## src/rtl/ca1_pkg.sv

```systemverilog
// Shared types and constants for the serial transmit path.
package ca1_pkg;

    // Transmitter control states.
    typedef enum logic [1:0] {
        IDLE  = 2'd0,
        SHIFT = 2'd1,
        DONE  = 2'd2
    } tx_state_t;

    // Default parallel word width.
    localparam int WORD_W = 10;

endpackage : ca1_pkg

```

## src/rtl/bit_counter.sv

```systemverilog
// Bit counter with synchronous clear, count enable and a terminal-count flag.
// The count saturates at LAST: enable is ignored once the flag is high,
// so the counter never wraps.
module bit_counter #(
    parameter int CW   = 4,
    parameter int LAST = 9
) (
    input  logic clk,
    input  logic rst,
    input  logic clr,
    input  logic en,
    output logic tc
);

    localparam logic [CW-1:0] LAST_VAL = CW'(LAST);

    logic [CW-1:0] count;

    // Count register: reset and clear win over enable; hold at terminal count.
    always_ff @(posedge clk) begin
        if (rst || clr) begin
            count <= '0;
        end else if (en && !tc) begin
            count <= count + CW'(1);
        end
    end

    // Terminal-count flag, unsigned compare at the counter width.
    assign tc = (count == LAST_VAL);

endmodule : bit_counter

```

## src/rtl/serializer_tx.sv

```systemverilog
// Parallel-to-serial transmitter, MSB first, feeding a shift-left receiver.
//
// Handshake: serout carries a bit whenever sout_valid is high; the bit is
// consumed on a rising edge where sout_valid and sready are both high.
// While sready is low, serout and sout_valid hold indefinitely. sout_valid
// never depends on sready, and no output depends combinationally on inputs.
module serializer_tx
    import ca1_pkg::*;
#(
    parameter int WIDTH = WORD_W
) (
    input  logic             clk,
    input  logic             rst,
    input  logic             start,
    input  logic [WIDTH-1:0] pin,
    input  logic             sready,
    output logic             serout,
    output logic             sout_valid,
    output logic             busy,
    output logic             done
);

    localparam int CW = (WIDTH > 1) ? $clog2(WIDTH) : 1;

    tx_state_t        state;
    tx_state_t        state_next;
    logic [WIDTH-1:0] sr;
    logic             load;
    logic             shift_en;
    logic             cnt_tc;

    // State register; reset aborts any word in flight.
    always_ff @(posedge clk) begin
        if (rst) begin
            state <= IDLE;
        end else begin
            state <= state_next;
        end
    end

    // Next-state and output decode from registered state and shift register.
    always_comb begin
        state_next = state;
        load       = 1'b0;
        shift_en   = 1'b0;
        serout     = 1'b0;
        sout_valid = 1'b0;
        busy       = 1'b0;
        done       = 1'b0;
        case (state)
            IDLE: begin
                if (start) begin
                    load       = 1'b1;
                    state_next = SHIFT;
                end
            end
            SHIFT: begin
                sout_valid = 1'b1;
                busy       = 1'b1;
                serout     = sr[WIDTH-1];
                if (sready) begin
                    shift_en = 1'b1;
                    if (cnt_tc) begin
                        state_next = DONE;
                    end
                end
            end
            DONE: begin
                done       = 1'b1;
                busy       = 1'b1;
                state_next = IDLE;
            end
            default: begin
                state_next = IDLE;
            end
        endcase
    end

    // Shift register: capture the word on load, move left on each accepted bit.
    always_ff @(posedge clk) begin
        if (rst) begin
            sr <= '0;
        end else if (load) begin
            sr <= pin;
        end else if (shift_en) begin
            sr <= {sr[WIDTH-2:0], 1'b0};
        end
    end

    // Counts accepted bits; terminal count marks the last bit of the word.
    bit_counter #(
        .CW   (CW),
        .LAST (WIDTH - 1)
    ) u_bit_counter (
        .clk (clk),
        .rst (rst),
        .clr (load),
        .en  (shift_en),
        .tc  (cnt_tc)
    );

endmodule : serializer_tx

```

## config.mk

```make
export PLATFORM = ihp-sg13g2
export DESIGN_NAME = serializer_tx
export DESIGN_NICKNAME = d
export VERILOG_FILES = /design/src/rtl/ca1_pkg.sv /design/src/rtl/bit_counter.sv /design/src/rtl/serializer_tx.sv
export SDC_FILE = /design/constraint.sdc
export NUM_CORES = 1
export LEC_CHECK = 0
export BUFFER_PORTS_ARGS = -buffer_cell sg13g2_buf_4
export CELL_PAD_IN_SITES_DETAIL_PLACEMENT = 1
export CELL_PAD_IN_SITES_GLOBAL_PLACEMENT = 1
export CORE_MARGIN = 20
export CORE_UTILIZATION = 35
export CTS_CLUSTER_DIAMETER = 120
export DETAILED_ROUTE_END_ITERATION = 10
export PLACE_DENSITY_LB_ADDON = 0.1
export SETUP_SLACK_MARGIN = 0.15
export SYNTH_ARGS = -nofsm -noshare
export SYNTH_HDL_FRONTEND = slang
export SYNTH_SLANG_ARGS = --single-unit
export TNS_END_PERCENT = 1
```

## constraint.sdc

```tcl
create_clock -name clk -period 1.4 [get_ports clk]
set_clock_uncertainty 0.05 [all_clocks]
set_input_delay 0 -clock clk [delete_from_list [all_inputs] [get_ports clk]]
set_output_delay 0 -clock clk [all_outputs]
set_load 0.1 [all_outputs]
```

# == Word-level counts from Yosys, hierarchy flattened ==
# Index checks and enable logic that the tools add are counted.
# W data, S select, Z words.
# op_classes
add_sub_neg,1
n_eq_ne,6
n_mux,14
reduce_logical,7
# op_table
cell,n
$mux W10,2
$mux W1,8
$mux W2,3
$add A4 B1 Y4 const B,1
$eq A4 B4 Y1 const B,1
$ne A2 B2 Y1 const B,2
$pmux W2 S2,1
$reduce_and A3 Y1,1
$eq A2 B1 Y1 const B,1
$eq A2 B2 Y1 const B,1
$logic_not A2 Y1,1
$ne A2 B1 Y1 const B,1
$reduce_bool A2 Y1,1
$reduce_or A2 Y1,1
$logic_and A1 B1 Y1,1
$logic_not A1 Y1,1
$logic_or A1 B1 Y1,1
# totals
ff_bits,16
inputBits,14
out_inout_bits,4
word_cells,31

# == Logic depth before layout (Yosys ltp) ==
# Gate-level depths: netlist of the first run.
# depth
word_depth,4
ltp_mapped,6

# == Hierarchy ==
# A second synthesis of the first run with hierarchy kept.
# hier_totals
cells_unflattened,84
area_unflattened_um2,1416.7
# modules_own_cells
module,instances,cells_per_inst,area_per_inst_um2
serializer_tx,1,62,1048.4
bit_counter,1,22,368.3

# == Least setup slack after synthesis of the first run ==
# No wires, ideal clock.
# synth_timing
kind,register -> output
startpoint,register state[1]
endpoint,output port busy
arrival_time_ns,1.283
t_required_ns,1.350
slack_ns,0.067
path_stages_with_launch,3
cell_sequence,dfrbpq_1 -> nor2b_1 -> or2_2
# synth_via
elab_chain_len,3
word_cells_on_any_way,4
cone_classes,2 x eq/ne; 1 x mux; 1 x reduce/logical
# synth_lines
element,line,rtl
"start, declared",serializer_tx.sv:25,tx_state_t state;
"start signal, assigned",serializer_tx.sv:37,state <= state_next;
$eq A2 B1 Y1 or $eq A2 B2 Y1 (tied branches),serializer_tx.sv:50,case (state)
$reduce_or A2 Y1 (no source line) (*),-,
$mux W1 (*),serializer_tx.sv:50,
"end, declared",serializer_tx.sv:19,"output logic busy,"
# Mark *: on every way between the ends. The rest lies on a longest branch, timed or not.

# == Worst setup path after layout of the first run ==
# layout_timing
startpoint,register state[0]
endpoint,register sr[6]
# layout_via
elab_chain_len,3
word_cells_on_any_way,6
cone_classes,1 x eq/ne; 3 x mux; 2 x reduce/logical
# layout_lines
element,line,rtl
$eq A2 B1 Y1 or $logic_not A2 Y1 (tied branches),serializer_tx.sv:50,
$mux W1,serializer_tx.sv:50,
$reduce_bool A2 Y1 (no source line) or $mux W10 (tied branches),-,
"end signal, assigned",serializer_tx.sv:84,sr <= pin;
"end signal, assigned",serializer_tx.sv:86,"sr <= {sr[WIDTH-2:0], 1'b0};"
"end, declared",serializer_tx.sv:27,logic [WIDTH-1:0] sr;
# Parallel ways exist; a longest one is shown, timed or not.
# A chain may end at the register's enable or synchronous reset.

==> results of run 1 <==
[metrics by stage]
step | setup slack, ns | cells
6_report | 0.3172 | 130
5_1_grt | 0.2278 | 130
4_1_cts | 0.3124 | 130
3_5_place_dp | 0.3344 | 118
3_3_place_gp | 0.3682 | 118
2_1_floorplan | 0.1835 | 100
[path summary, 6_finish.rpt]
| path | endpoint | slack [ns] | cells past startpoint | startpoint |
|---|---|---|---|---|
| max reg2reg | sr[6]$_SDFFE_PP0P_ | 0.32 | 5 | state[0]$_SDFFE_PP0P_ |
| min reg2reg | state[1]$_SDFFE_PP0P_ | 0.25 | 2 | u_bit_counter.count[0]$_SDFFE_PP0P_ |
| min | sr[9]$_SDFFE_PP0P_ | 0.0009 | 3 | pin[9] |
| max | sr[6]$_SDFFE_PP0P_ | 0.32 | 5 | state[0]$_SDFFE_PP0P_ |
[placed cells by master, fill, tap and decap left out, types with 3 or more instances in the layout]
cell type / Yosys / routed
sg13g2_nand2_2: 4 / 4
sg13g2_a22oi_1: 10 / 10
sg13g2_buf_2: 0 / 5
sg13g2_dfrbpq_1: 16 / 16
sg13g2_dlygate4sd3_1: 0 / 7
sg13g2_a21oi_1: 3 / 3
sg13g2_a21oi_2: 9 / 9
sg13g2_nand2_1: 9 / 9
sg13g2_tiehi: 1 / 16
sg13g2_and2_1: 4 / 4
sg13g2_buf_1: 1 / 7
sg13g2_nor3_1: 5 / 5
sg13g2_buf_4: 2 / 17
[cell families after synthesis]
logic type / share of synthesized area (%)
AND/OR/NAND/NOR: 22.09
AO/OA/AOI/OAI: 17.37
flip-flops: 49.44
buffers and inverters: 8.812
XOR/XNOR: 1.831
other: 0.4578
[layer usage]
layer   GRT usage, %  vias to the layer above  share of wire (%)
Metal1             -                      382                  -
Metal2         10.75                      281                 53
Metal3         6.537                        6                 46
Metal4             0                        0               0.97
Metal5             0                        -                  0
[timing repair]
action | CTS | global route
hold buffers | 7 | 0
gates resized for setup | 0 | 0
endpoints found under the hold margin | 12 | 0
[critical path, stage by stage, from the launching register on]
cell	delay [ns]
sg13g2_dfrbpq_1	0.22
sg13g2_nor2b_2	0.12
sg13g2_a22oi_1	0.11
sg13g2_buf_1	0.24
sg13g2_nand2_1	0.12
sg13g2_a21oi_2	0.09
[sequential cells by signal, summed over array words and instances, names as in the netlist]
signal and flops:
sr 10, state 2, u_bit_counter.count 4
[where the power goes]
group | internal (mW) | switching [mW] | total, mW
Sequential | 0.642 | 0.00898 | 0.651
Clock | 0.0706 | 0.102 | 0.173
Combinational | 0.0556 | 0.0699 | 0.126
[cell type report]
cell class / instances / share of cell area [%]
multi-input cells: 60 / 32.50
flip-flops and latches: 16 / 38.68
repair buffers: 31 / 20.32
inverters: 2 / 0.5372
clock buffers: 5 / 2.238
tie cells: 16 / 5.730
==> Flow_metrics.wiki, run 1 <==
{| class="wikitable"
! Metric !! Value
|-
| Initial standard-cell utilization of the core || 36.99%
|-
| Endpoints failing hold || 0
|-
| Kind of end point of the critical path || flip-flop
|-
| Peak clock frequency supported by timing || 0.9236 GHz
|-
| Placed inst area || 0.001867 sq mm
|-
| Final wirelength || 2978 um
|-
| Number of nets in the final layout || 146
|-
| Number of warnings issued by yosys || 1
|-
| Register Area || 783.8 sq um
|-
| Area of the core || 0.004287 sq mm
|-
| Minimum clock period || 1.083 ns
|-
| Routability congestion estimate from global placement || 0.4924
|-
| Number of port buffers || 17
|-
| 1st-iter DRT viols || 20
|-
| Number of antenna violations at the first check in global routing || 0
|-
| Netlist area before placement || 0.001586 sq mm
|-
| CP arrival || 1.09 ns
|-
| Floorplan die area || 0.01152 sq mm
|-
| Sequential fraction of the synthesis area || 49.44%
|-
| Avg Inst Size Synth || 18.66 sq um
|-
| Via count of the first global-routing pass || 754
|-
| Transition time at the pin with the least slew margin || 0.2487 ns
|-
| Clock insertion delay at the later pin of the skew report || 0.19 ns
|-
| Clock tree sinks || 16
|-
| Power per standard cell area || 468.5 mW/mm^2
|-
| I/O pin count || 18
|-
| Pins Over Slew Limit || 0
|-
| Critical path launch point type || flip-flop
|-
| Critical path type || reg -> reg
|-
| Tap cell count || 0
|-
| Post-CTS setup-driven buffer insertion count || 0
|-
| Area share of the leading cell type in the synthesized netlist || 49.44%
|-
| Average vias per placed instance || 5.146
|-
| WP data required || 1.41 ns
|-
| Global router's overall resource usage || 4.187%
|-
| DR WL/cell || 22.91 um
|-
| Buffer depth of the longest clock path || 2
|-
| Share of the clock period used by the worst path after layout || 77.34%
|-
| Maximum number of pins on one net before global-route repair || 9
|-
| Leak || 138.5 nW
|-
| Standard-cell row count || 17
|-
| Leading post-synthesis cells by cell area || sg13g2_dfrbpq_1 49%, sg13g2_a21oi_2 8.2%, sg13g2_a22oi_1 6.8%
|-
| Worst relative slew slack || 90.08%
|-
| Die X || 107.3 um
|-
| Power consumption || 949.5 uW
|-
| Sum of Metal4 wire segment lengths after detailed routing || 29 um
|-
| Hold Worst Slack || 0.0008669 ns
|-
| Area Growth Syn to Fin || 27.80%
|-
| Maximum ir drop on the vdd rail || 8.553 mV
|-
| RSZ-0062 raised after global routing || false
|-
| Count of antenna diodes in the layout || 0
|-
| Cells after Synth || 85
|-
| Number of violations of the max-capacitance limit || 0
|-
| Fin util || 47.27%
|-
| Min-delay worst type || in -> reg
|-
| Ys flop type || sg13g2_dfrbpq_1
|-
| Remaining design rule violation count || 0
|-
| H-tree levels || 2
|-
| Count of endpoints failing setup in the final report || 0
|-
| Die Height || 107.3 um
|-
| Most common cell in the synthesized netlist || sg13g2_dfrbpq_1
|-
| Netlist cell types || 26
|-
| TritonCTS clock tree || built
|-
| Metal3 wire length || 1375 um
|-
| DR vias || 669
|-
| Most frequent cells after synthesis || 16 x sg13g2_dfrbpq_1, 10 x sg13g2_a22oi_1, 9 x sg13g2_a21oi_2, 9 x sg13g2_nand2_1, 5 x sg13g2_nor3_1
|-
| Area of the multi-input gates || 658.6 sq um
|-
| Post-route antenna net violation count || 0
|-
| Total routed wire length on the Metal2 layer || 1573 um
|-
| GR Overflow Total || 0
|-
| Largest fanout of any net on the critical path || 8
|-
| Total Neg Setup Slack || 0 ns
|-
| Dpl hpwl || 2324 um
|-
| Clock-pin slew reported for the worst setup and hold paths after clock tree synthesis || 0.05 ns
|-
| Ratio of cells with drive above 1 in the final layout || 32.31%
|-
| Clock tree root buffer cell || sg13g2_buf_2
|-
| Outcome || finished clean
|-
| Num CTS Buffers || 5
|-
| Number of max-fanout violations in the final report || 0
|-
| Wire length of the first global-routing pass || 4881 um
|-
| Number of detailed-routing iterations run before antenna repair || 4
|-
| Number of filler cells placed in the layout || 305
|-
| Number of synthesized register bits || 16
|-
| Cell area after layout || 0.002027 sq mm
|-
| Largest area contributor in the netlist || sg13g2_dfrbpq_1
|}
Note: power is estimated with default switching activity, not from simulation.
==> inputs of run 2 (changes only) <==
==> constraint.sdc (replaced) <==
create_clock -name clk -period 1 [get_ports clk]
set_clock_uncertainty 0.05 [all_clocks]
set_input_delay 0 -clock clk [delete_from_list [all_inputs] [get_ports clk]]
set_output_delay 0 -clock clk [all_outputs]
set_load 0.1 [all_outputs]
==> Flow_metrics.wiki, run 2 (synthesized netlist as in run 1, its figures left out) <==
{| class="wikitable"
! Metric !! Value
|-
| Number of nets in the final layout || 158 (was 146)
|-
| Average vias per placed instance || 5.310 (was 5.146)
|-
| Routability congestion estimate from global placement || 0.4783 (was 0.4924)
|-
| Share of the clock period used by the worst path after layout || 92.02% (was 77.34%)
|-
| Number of flip-flops in the largest register || 10 (unchanged)
|-
| Count of antenna diodes in the layout || 0 (unchanged)
|-
| Via count of the first global-routing pass || 869 (was 754)
|-
| CP max-delay cell || sg13g2_dfrbpq_2 (was sg13g2_buf_1)
|-
| Peak clock frequency supported by timing || 1.087 GHz (was 0.9236 GHz)
|-
| Outcome || finished clean (unchanged)
|-
| H-tree levels || 2 (unchanged)
|-
| Num CTS Buffers || 5 (unchanged)
|-
| Worst relative slew slack || 90.75% (was 90.08%)
|-
| Clock tree root buffer cell || sg13g2_buf_2 (unchanged)
|-
| Most common library cell in the layout ignoring fill and taps || sg13g2_buf_4 (unchanged)
|-
| Largest fanout of any net on the critical path || 6 (was 8)
|-
| Min-delay worst type || in -> reg (unchanged)
|-
| Endpoints failing hold || 0 (unchanged)
|-
| Ratio of cells with drive above 1 in the final layout || 35.86% (was 32.31%)
|-
| Power per standard cell area || 633.0 mW/mm^2 (was 468.5 mW/mm^2)
|-
| Maximum number of pins on one net before global-route repair || 9 (unchanged)
|-
| CP arrival || 0.94 ns (was 1.09 ns)
|-
| Leak || 132.0 nW (was 138.5 nW)
|-
| Highest signal layer in the routed design || Metal4 (unchanged)
|-
| DR vias || 770 (was 669)
|-
| Number of max-fanout violations in the final report || 0 (unchanged)
|-
| Worst hold path endpoint || sr[8]$_SDFFE_PP0P_ (was sr[9]$_SDFFE_PP0P_)
|-
| Number of detailed-routing iterations run before antenna repair || 3 (was 4)
|-
| Metal3 wire length || 1546 um (was 1375 um)
|-
| Highest-count cells in the layout ignoring fill and taps || 19 x sg13g2_buf_4, 16 x sg13g2_tiehi, 15 x sg13g2_buf_1, 14 x sg13g2_dfrbpq_1 (was 17 x sg13g2_buf_4, 16 x sg13g2_dfrbpq_1, 16 x sg13g2_tiehi, 10 x sg13g2_a22oi_1)
|-
| 1st-iter DRT viols || 30 (was 20)
|-
| Number of port buffers || 17 (unchanged)
|-
| Fin util || 51.80% (was 47.27%)
|-
| Number of filler cells placed in the layout || 285 (was 305)
|-
| Wire length of the first global-routing pass || 5191 um (was 4881 um)
|-
| GR Overflow Total || 0 (unchanged)
|-
| Post-route antenna net violation count || 0 (unchanged)
|-
| Flop2flop setup slack || 0.08 ns (was 0.32 ns)
|-
| Count of endpoints failing setup in the final report || 0 (unchanged)
|-
| Clock tree sinks || 16 (unchanged)
|-
| Buffer depth of the longest clock path || 2 (unchanged)
|-
| Highest cell delay on the worst timing path || 0.20 ns (was 0.24 ns)
|-
| Die X || 107.3 um (unchanged)
|-
| Area of the core || 0.004287 sq mm (unchanged)
|-
| Sum of Metal4 wire segment lengths after detailed routing || 2 um (was 29 um)
|-
| Transition time at the pin with the least slew margin || 0.2321 ns (was 0.2487 ns)
|-
| Critical path launch point type || flip-flop (unchanged)
|-
| WP data required || 1.01 ns (was 1.41 ns)
|-
| Reg with most FFs || sr (unchanged)
|-
| Clock-pin slew reported for the worst setup and hold paths after clock tree synthesis || 0.06 ns (was 0.05 ns)
|-
| Number of antenna violations at the first check in global routing || 0 (unchanged)
|-
| Hold Crit Start || pin[8] (was pin[9])
|-
| Biggest regs || sr: 10 flops, u_bit_counter.count: 4 flops, state: 2 flops (unchanged)
|-
| Critical path type || reg -> reg (unchanged)
|-
| Pins Over Slew Limit || 0 (unchanged)
|-
| TritonCTS clock tree || built (unchanged)
|-
| Global router's overall resource usage || 4.365% (was 4.187%)
|-
| DR WL/cell || 21.99 um (was 22.91 um)
|-
| I/O pin count || 18 (unchanged)
|-
| Launch point of the worst reg-to-reg path || state[0]$_SDFFE_PP0P_ (unchanged)
|-
| Initial standard-cell utilization of the core || 36.99% (unchanged)
|-
| Dpl hpwl || 2404 um (was 2324 um)
|-
| Final wirelength || 3189 um (was 2978 um)
|-
| Tap cell count || 0 (unchanged)
|-
| Standard-cell row count || 17 (unchanged)
|-
| Hold Worst Slack || 0.002960 ns (was 0.0008669 ns)
|-
| Number of violations of the max-capacitance limit || 0 (unchanged)
|-
| Minimum clock period || 0.9202 ns (was 1.083 ns)
|-
| Clock insertion delay at the later pin of the skew report || 0.19 ns (about the same)
|-
| Endpoint of the worst register-to-register path || sr[6]$_SDFFE_PP0P_ (unchanged)
|-
| Area Growth Syn to Fin || 40.05% (was 27.80%)
|-
| RSZ-0062 raised after global routing || true (was false)
|-
| Floorplan die area || 0.01152 sq mm (unchanged)
|-
| Total routed wire length on the Metal2 layer || 1640 um (was 1573 um)
|-
| Kind of end point of the critical path || flip-flop (unchanged)
|-
| Maximum ir drop on the vdd rail || 4.979 mV (was 8.553 mV)
|-
| Remaining design rule violation count || 0 (unchanged)
|-
| Die Height || 107.3 um (unchanged)
|-
| Crit-path cells || nor2b_2, a22oi_1, buf_4, nand2_1, a21oi_2 (was nor2b_2, a22oi_1, buf_1, nand2_1, a21oi_2)
|-
| Worst hold stages || 3 (unchanged)
|-
| Number of cells on the worst reg-to-reg path || 5 (unchanged)
|}
==> run 2: layer usage <==
layer | up-vias | global-route usage [%]
Metal2 | 356 | 10.27
Metal1 | 412 | -
Metal5 | - | 0
Metal3 | 2 | 7.512
Metal4 | 0 | 0
==> run 2: layout make-up <==
cell class                      count  area (sq um)  area share, %
Timing Repair Buffer               43         558.8          25.16
Sequential cell                    16         787.5          35.46
Inverter                            2         10.89         0.4902
Multi-Input combinational cell     60         680.4          30.64
Tie cell                           16         116.1          5.229
Clock buffer                        8         67.13          3.023
==> run 2: stage by stage <==
stage / setup slack, ns / instances / instance area, sq um / TNS [ns] / total power [mW]
2_1_floorplan: -0.1816 / 100 / 1700 / -1.768 / 1.047
3_3_place_gp: 0.05533 / 120 / 1901 / 0 / 1.090
3_5_place_dp: 0.01882 / 120 / 1901 / 0 / 1.093
4_1_cts: 0.09587 / 141 / 2154 / 0 / 1.406
5_1_grt: 0.008239 / 145 / 2221 / 0 / 1.465
6_report: 0.07976 / 145 / 2221 / 0 / 1.406
==> run 2: where the power goes <==
| part | total (mW) | internal (mW) | switching [mW] |
|---|---|---|---|
| Combinational | 0.207 | 0.0998 | 0.108 |
| Sequential | 0.911 | 0.899 | 0.0120 |
| Clock | 0.287 | 0.132 | 0.155 |
==> run 2: worst max-delay path, delay by kind of cell, from the launching register on <==
kind,cells,cell delay [ns]
buffers and inverters,1,0.16
DFF,1,0.20
and+or+nand+nor,2,0.17
AOI/OAI and AO/OA,2,0.21
==> run 2: worst max-delay path by stage <==
stage,startpoint,end,slack [ns],cells past startpoint
after global routing,state[1]$_SDFFE_PP0P_,u_bit_counter.count[2]$_SDFFE_PP0P_,0.008,6
after floorplan,state[0]$_SDFFE_PP0P_,sr[1]$_SDFFE_PP0P_,-0.18,5
after global placement,state[0]$_SDFFE_PP0P_,sr[5]$_SDFFE_PP0P_,0.06,5
final,state[0]$_SDFFE_PP0P_,sr[6]$_SDFFE_PP0P_,0.08,5
after detailed placement,state[1]$_SDFFE_PP0P_,sr[6]$_SDFFE_PP0P_,0.02,5
after CTS,state[1]$_SDFFE_PP0P_,u_bit_counter.count[1]$_SDFFE_PP0P_,0.1,5
==> run 2: what timing repair did <==
action / 4_1_cts / 5_1_grt
resized for setup: 6 / 3
pin swaps: 1 / 1
hold buffers: 8 / 2
endpoints found under the hold margin: 13 / 2
setup buffers: 5 / 2
setup endpoints to repair: 17 / 19
==> inputs of run 3 (changes only) <==
--- a/config.mk
+++ b/config.mk
@@ -13,7 +13,6 @@
 export CTS_CLUSTER_DIAMETER = 120
 export DETAILED_ROUTE_END_ITERATION = 10
 export PLACE_DENSITY_LB_ADDON = 0.1
-export SETUP_SLACK_MARGIN = 0.15
 export SYNTH_ARGS = -nofsm -noshare
 export SYNTH_HDL_FRONTEND = slang
 export SYNTH_SLANG_ARGS = --single-unit
==> Flow_metrics.wiki, run 3 (synthesized netlist as in run 1, its figures left out) <==
{| class="wikitable"
! Metric !! Value
|-
| Outcome || finished clean (unchanged)
|-
| Endpoints failing hold || 0 (unchanged)
|-
| Number of violations of the max-capacitance limit || 0 (unchanged)
|-
| Min-delay worst type || in -> reg (unchanged)
|-
| Critical path launch point type || flip-flop (unchanged)
|-
| DR WL/cell || 22.90 um (was 21.99 um)
|-
| Wire length of the first global-routing pass || 5176 um (was 5191 um)
|-
| Area of the core || 0.004287 sq mm (unchanged)
|-
| Dpl hpwl || 2404 um (unchanged)
|-
| Clock-pin slew reported for the worst setup and hold paths after clock tree synthesis || 0.05 ns (was 0.06 ns)
|-
| Ratio of cells with drive above 1 in the final layout || 35.51% (was 35.86%)
|-
| Routability congestion estimate from global placement || 0.4783 (unchanged)
|-
| Register Area || 787.5 sq um (unchanged)
|-
| Via count of the first global-routing pass || 851 (was 869)
|-
| Leak || 137.1 nW (was 132.0 nW)
|-
| Number of filler cells placed in the layout || 287 (was 285)
|-
| 1st-iter DRT viols || 35 (was 30)
|-
| Pins Over Slew Limit || 0 (unchanged)
|-
| Standard-cell row count || 17 (unchanged)
|-
| Most common library cell in the layout ignoring fill and taps || sg13g2_buf_4 (unchanged)
|-
| Area of the multi-input gates || 660.4 sq um (was 680.4 sq um)
|-
| Transition time at the pin with the least slew margin || 0.2314 ns (was 0.2321 ns)
|-
| Maximum ir drop on the vdd rail || 4.891 mV (was 4.979 mV)
|-
| DR vias || 740 (was 770)
|-
| Number of flip-flops in the largest register || 10 (unchanged)
|-
| Floorplan die area || 0.01152 sq mm (unchanged)
|-
| Buffer depth of the longest clock path || 2 (unchanged)
|-
| Highest-count cells in the layout ignoring fill and taps || 18 x sg13g2_buf_4, 16 x sg13g2_tiehi, 14 x sg13g2_dfrbpq_1, 10 x sg13g2_a22oi_1, 10 x sg13g2_dlygate4sd3_1 (was 19 x sg13g2_buf_4, 16 x sg13g2_tiehi, 15 x sg13g2_buf_1, 14 x sg13g2_dfrbpq_1)
|-
| Number of cells on the worst reg-to-reg path || 5 (unchanged)
|-
| Die Height || 107.3 um (unchanged)
|-
| Global router's overall resource usage || 4.365% (unchanged)
|-
| Clock tree sinks || 16 (unchanged)
|-
| Biggest regs || sr: 10 flops, u_bit_counter.count: 4 flops, state: 2 flops (unchanged)
|-
| Number of nets in the final layout || 151 (was 158)
|-
| Launch point of the worst reg-to-reg path || state[0]$_SDFFE_PP0P_ (unchanged)
|-
| Flop2flop setup slack || 0.07 ns (was 0.08 ns)
|-
| Total Neg Setup Slack || 0 ns (unchanged)
|-
| Area Growth Syn to Fin || 35.24% (was 40.05%)
|-
| Number of detailed-routing iterations run before antenna repair || 3 (unchanged)
|-
| Largest fanout of any net on the critical path || 8 (was 6)
|-
| Peak clock frequency supported by timing || 1.071 GHz (was 1.087 GHz)
|-
| Clock tree root buffer cell || sg13g2_buf_2 (unchanged)
|-
| I/O pin count || 18 (unchanged)
|-
| Worst relative slew slack || 90.77% (was 90.75%)
|-
| Number of port buffers || 17 (unchanged)
|-
| Reg with most FFs || sr (unchanged)
|-
| Power per standard cell area || 650.5 mW/mm^2 (was 633.0 mW/mm^2)
|-
| Num CTS Buffers || 5 (unchanged)
|-
| Average vias per placed instance || 5.362 (was 5.310)
|-
| Clock insertion delay at the later pin of the skew report || 0.19 ns (about the same)
|-
| Maximum number of pins on one net before global-route repair || 9 (unchanged)
|-
| Kind of end point of the critical path || flip-flop (unchanged)
|-
| Number of max-fanout violations in the final report || 0 (unchanged)
|-
| TritonCTS clock tree || built (unchanged)
|-
| Number of antenna violations at the first check in global routing || 0 (unchanged)
|-
| Share of the clock period used by the worst path after layout || 93.33% (was 92.02%)
|-
| Count of endpoints failing setup in the final report || 0 (unchanged)
|-
| WP data required || 1.01 ns (about the same)
|-
| Die X || 107.3 um (unchanged)
|-
| Remaining design rule violation count || 0 (unchanged)
|-
| Critical Path Source || state[0]$_SDFFE_PP0P_ (unchanged)
|-
| H-tree levels || 2 (unchanged)
|-
| Endpoint of the worst register-to-register path || sr[6]$_SDFFE_PP0P_ (unchanged)
|-
| Critical path type || reg -> reg (unchanged)
|-
| Post-route antenna net violation count || 0 (unchanged)
|-
| Fin util || 50.02% (was 51.80%)
|-
| Initial standard-cell utilization of the core || 36.99% (unchanged)
|-
| Post-CTS setup-driven buffer insertion count || 0 (was 5)
|-
| GR Overflow Total || 0 (unchanged)
|-
| Minimum clock period || 0.9333 ns (was 0.9202 ns)
|-
| CP arrival || 0.95 ns (was 0.94 ns)
|-
| Tap cell count || 0 (unchanged)
|-
| Crit path capture || sr[6]$_SDFFE_PP0P_ (unchanged)
|-
| Count of antenna diodes in the layout || 0 (unchanged)
|-
| Final wirelength || 3160 um (was 3189 um)
|}
run 3: changes by cell type in the layout (fill, tap and decap cells not counted), sizes merged:
cell	change
buf	-7
run 3: power breakdown:
| part | internal (mW) | switching [mW] |
|---|---|---|
| Clock | 0.132 | 0.154 |
| Combinational | 0.0929 | 0.104 |
| Sequential | 0.899 | 0.0123 |
| Total | 1.12 | 0.270 |
run 3: critical path, cell delays in order (launching register included):
cell and delay [ns]:
sg13g2_dfrbpq_2 0.21, sg13g2_nor2b_2 0.17, sg13g2_and2_2 0.15, sg13g2_buf_8 0.09, sg13g2_a22oi_1 0.07, sg13g2_a21oi_2 0.07
run 3: worst min path at each step:
stage	startpoint	endpoint	cells past startpoint	slack [ns]
floorplan	rst	sr[9]$_SDFFE_PP0P_	1	-0.0001
global placement	rst	state[0]$_SDFFE_PP0P_	2	0.12
finish	pin[8]	sr[8]$_SDFFE_PP0P_	3	0.007
global route	pin[8]	sr[8]$_SDFFE_PP0P_	3	0.002
CTS	pin[5]	sr[5]$_SDFFE_PP0P_	3	0.0001
detailed placement	rst	state[0]$_SDFFE_PP0P_	2	0.12
run 3: per-layer routing:
metal   routed length (um)  share of wire [%]  GRT usage, %  up-vias
Metal3                1533                 49         7.480        2
Metal1                   -                  -             -      397
Metal2                1624                 51         10.31      341
Metal5                   0                  0             0        -
Metal4                   2              0.063             0        0
run 3: repair_timing:
item / 4_1_cts / 5_1_grt
resized for setup: 1 / 4
endpoints found under the setup margin: 1 / 9
hold buffers: 8 / 2
endpoints found under the hold margin: 13 / 2
run 3: layout make-up:
type,count,share of cell area [%]
repair buffers,36,23.43
tie cells,16,5.415
multi-input cells,60,30.80
inverters,2,0.5076
clock buffers,8,3.130
flip-flops and latches,16,36.72
run 3: stage by stage:
stage / cells / total power, mW / setup WS (ns) / instance area, sq um / hold WS [ns]
after floorplan: 100 / 1.047 / -0.1816 / 1700 / -0.0001033
after detailed placement: 120 / 1.093 / 0.01882 / 1901 / 0.1222
final: 138 / 1.395 / 0.06671 / 2145 / 0.007366
after global placement: 120 / 1.090 / 0.05533 / 1901 / 0.1197
after CTS: 136 / 1.397 / 0.01294 / 2101 / 0.0001044
after global routing: 138 / 1.454 / -0.01364 / 2145 / 0.001876
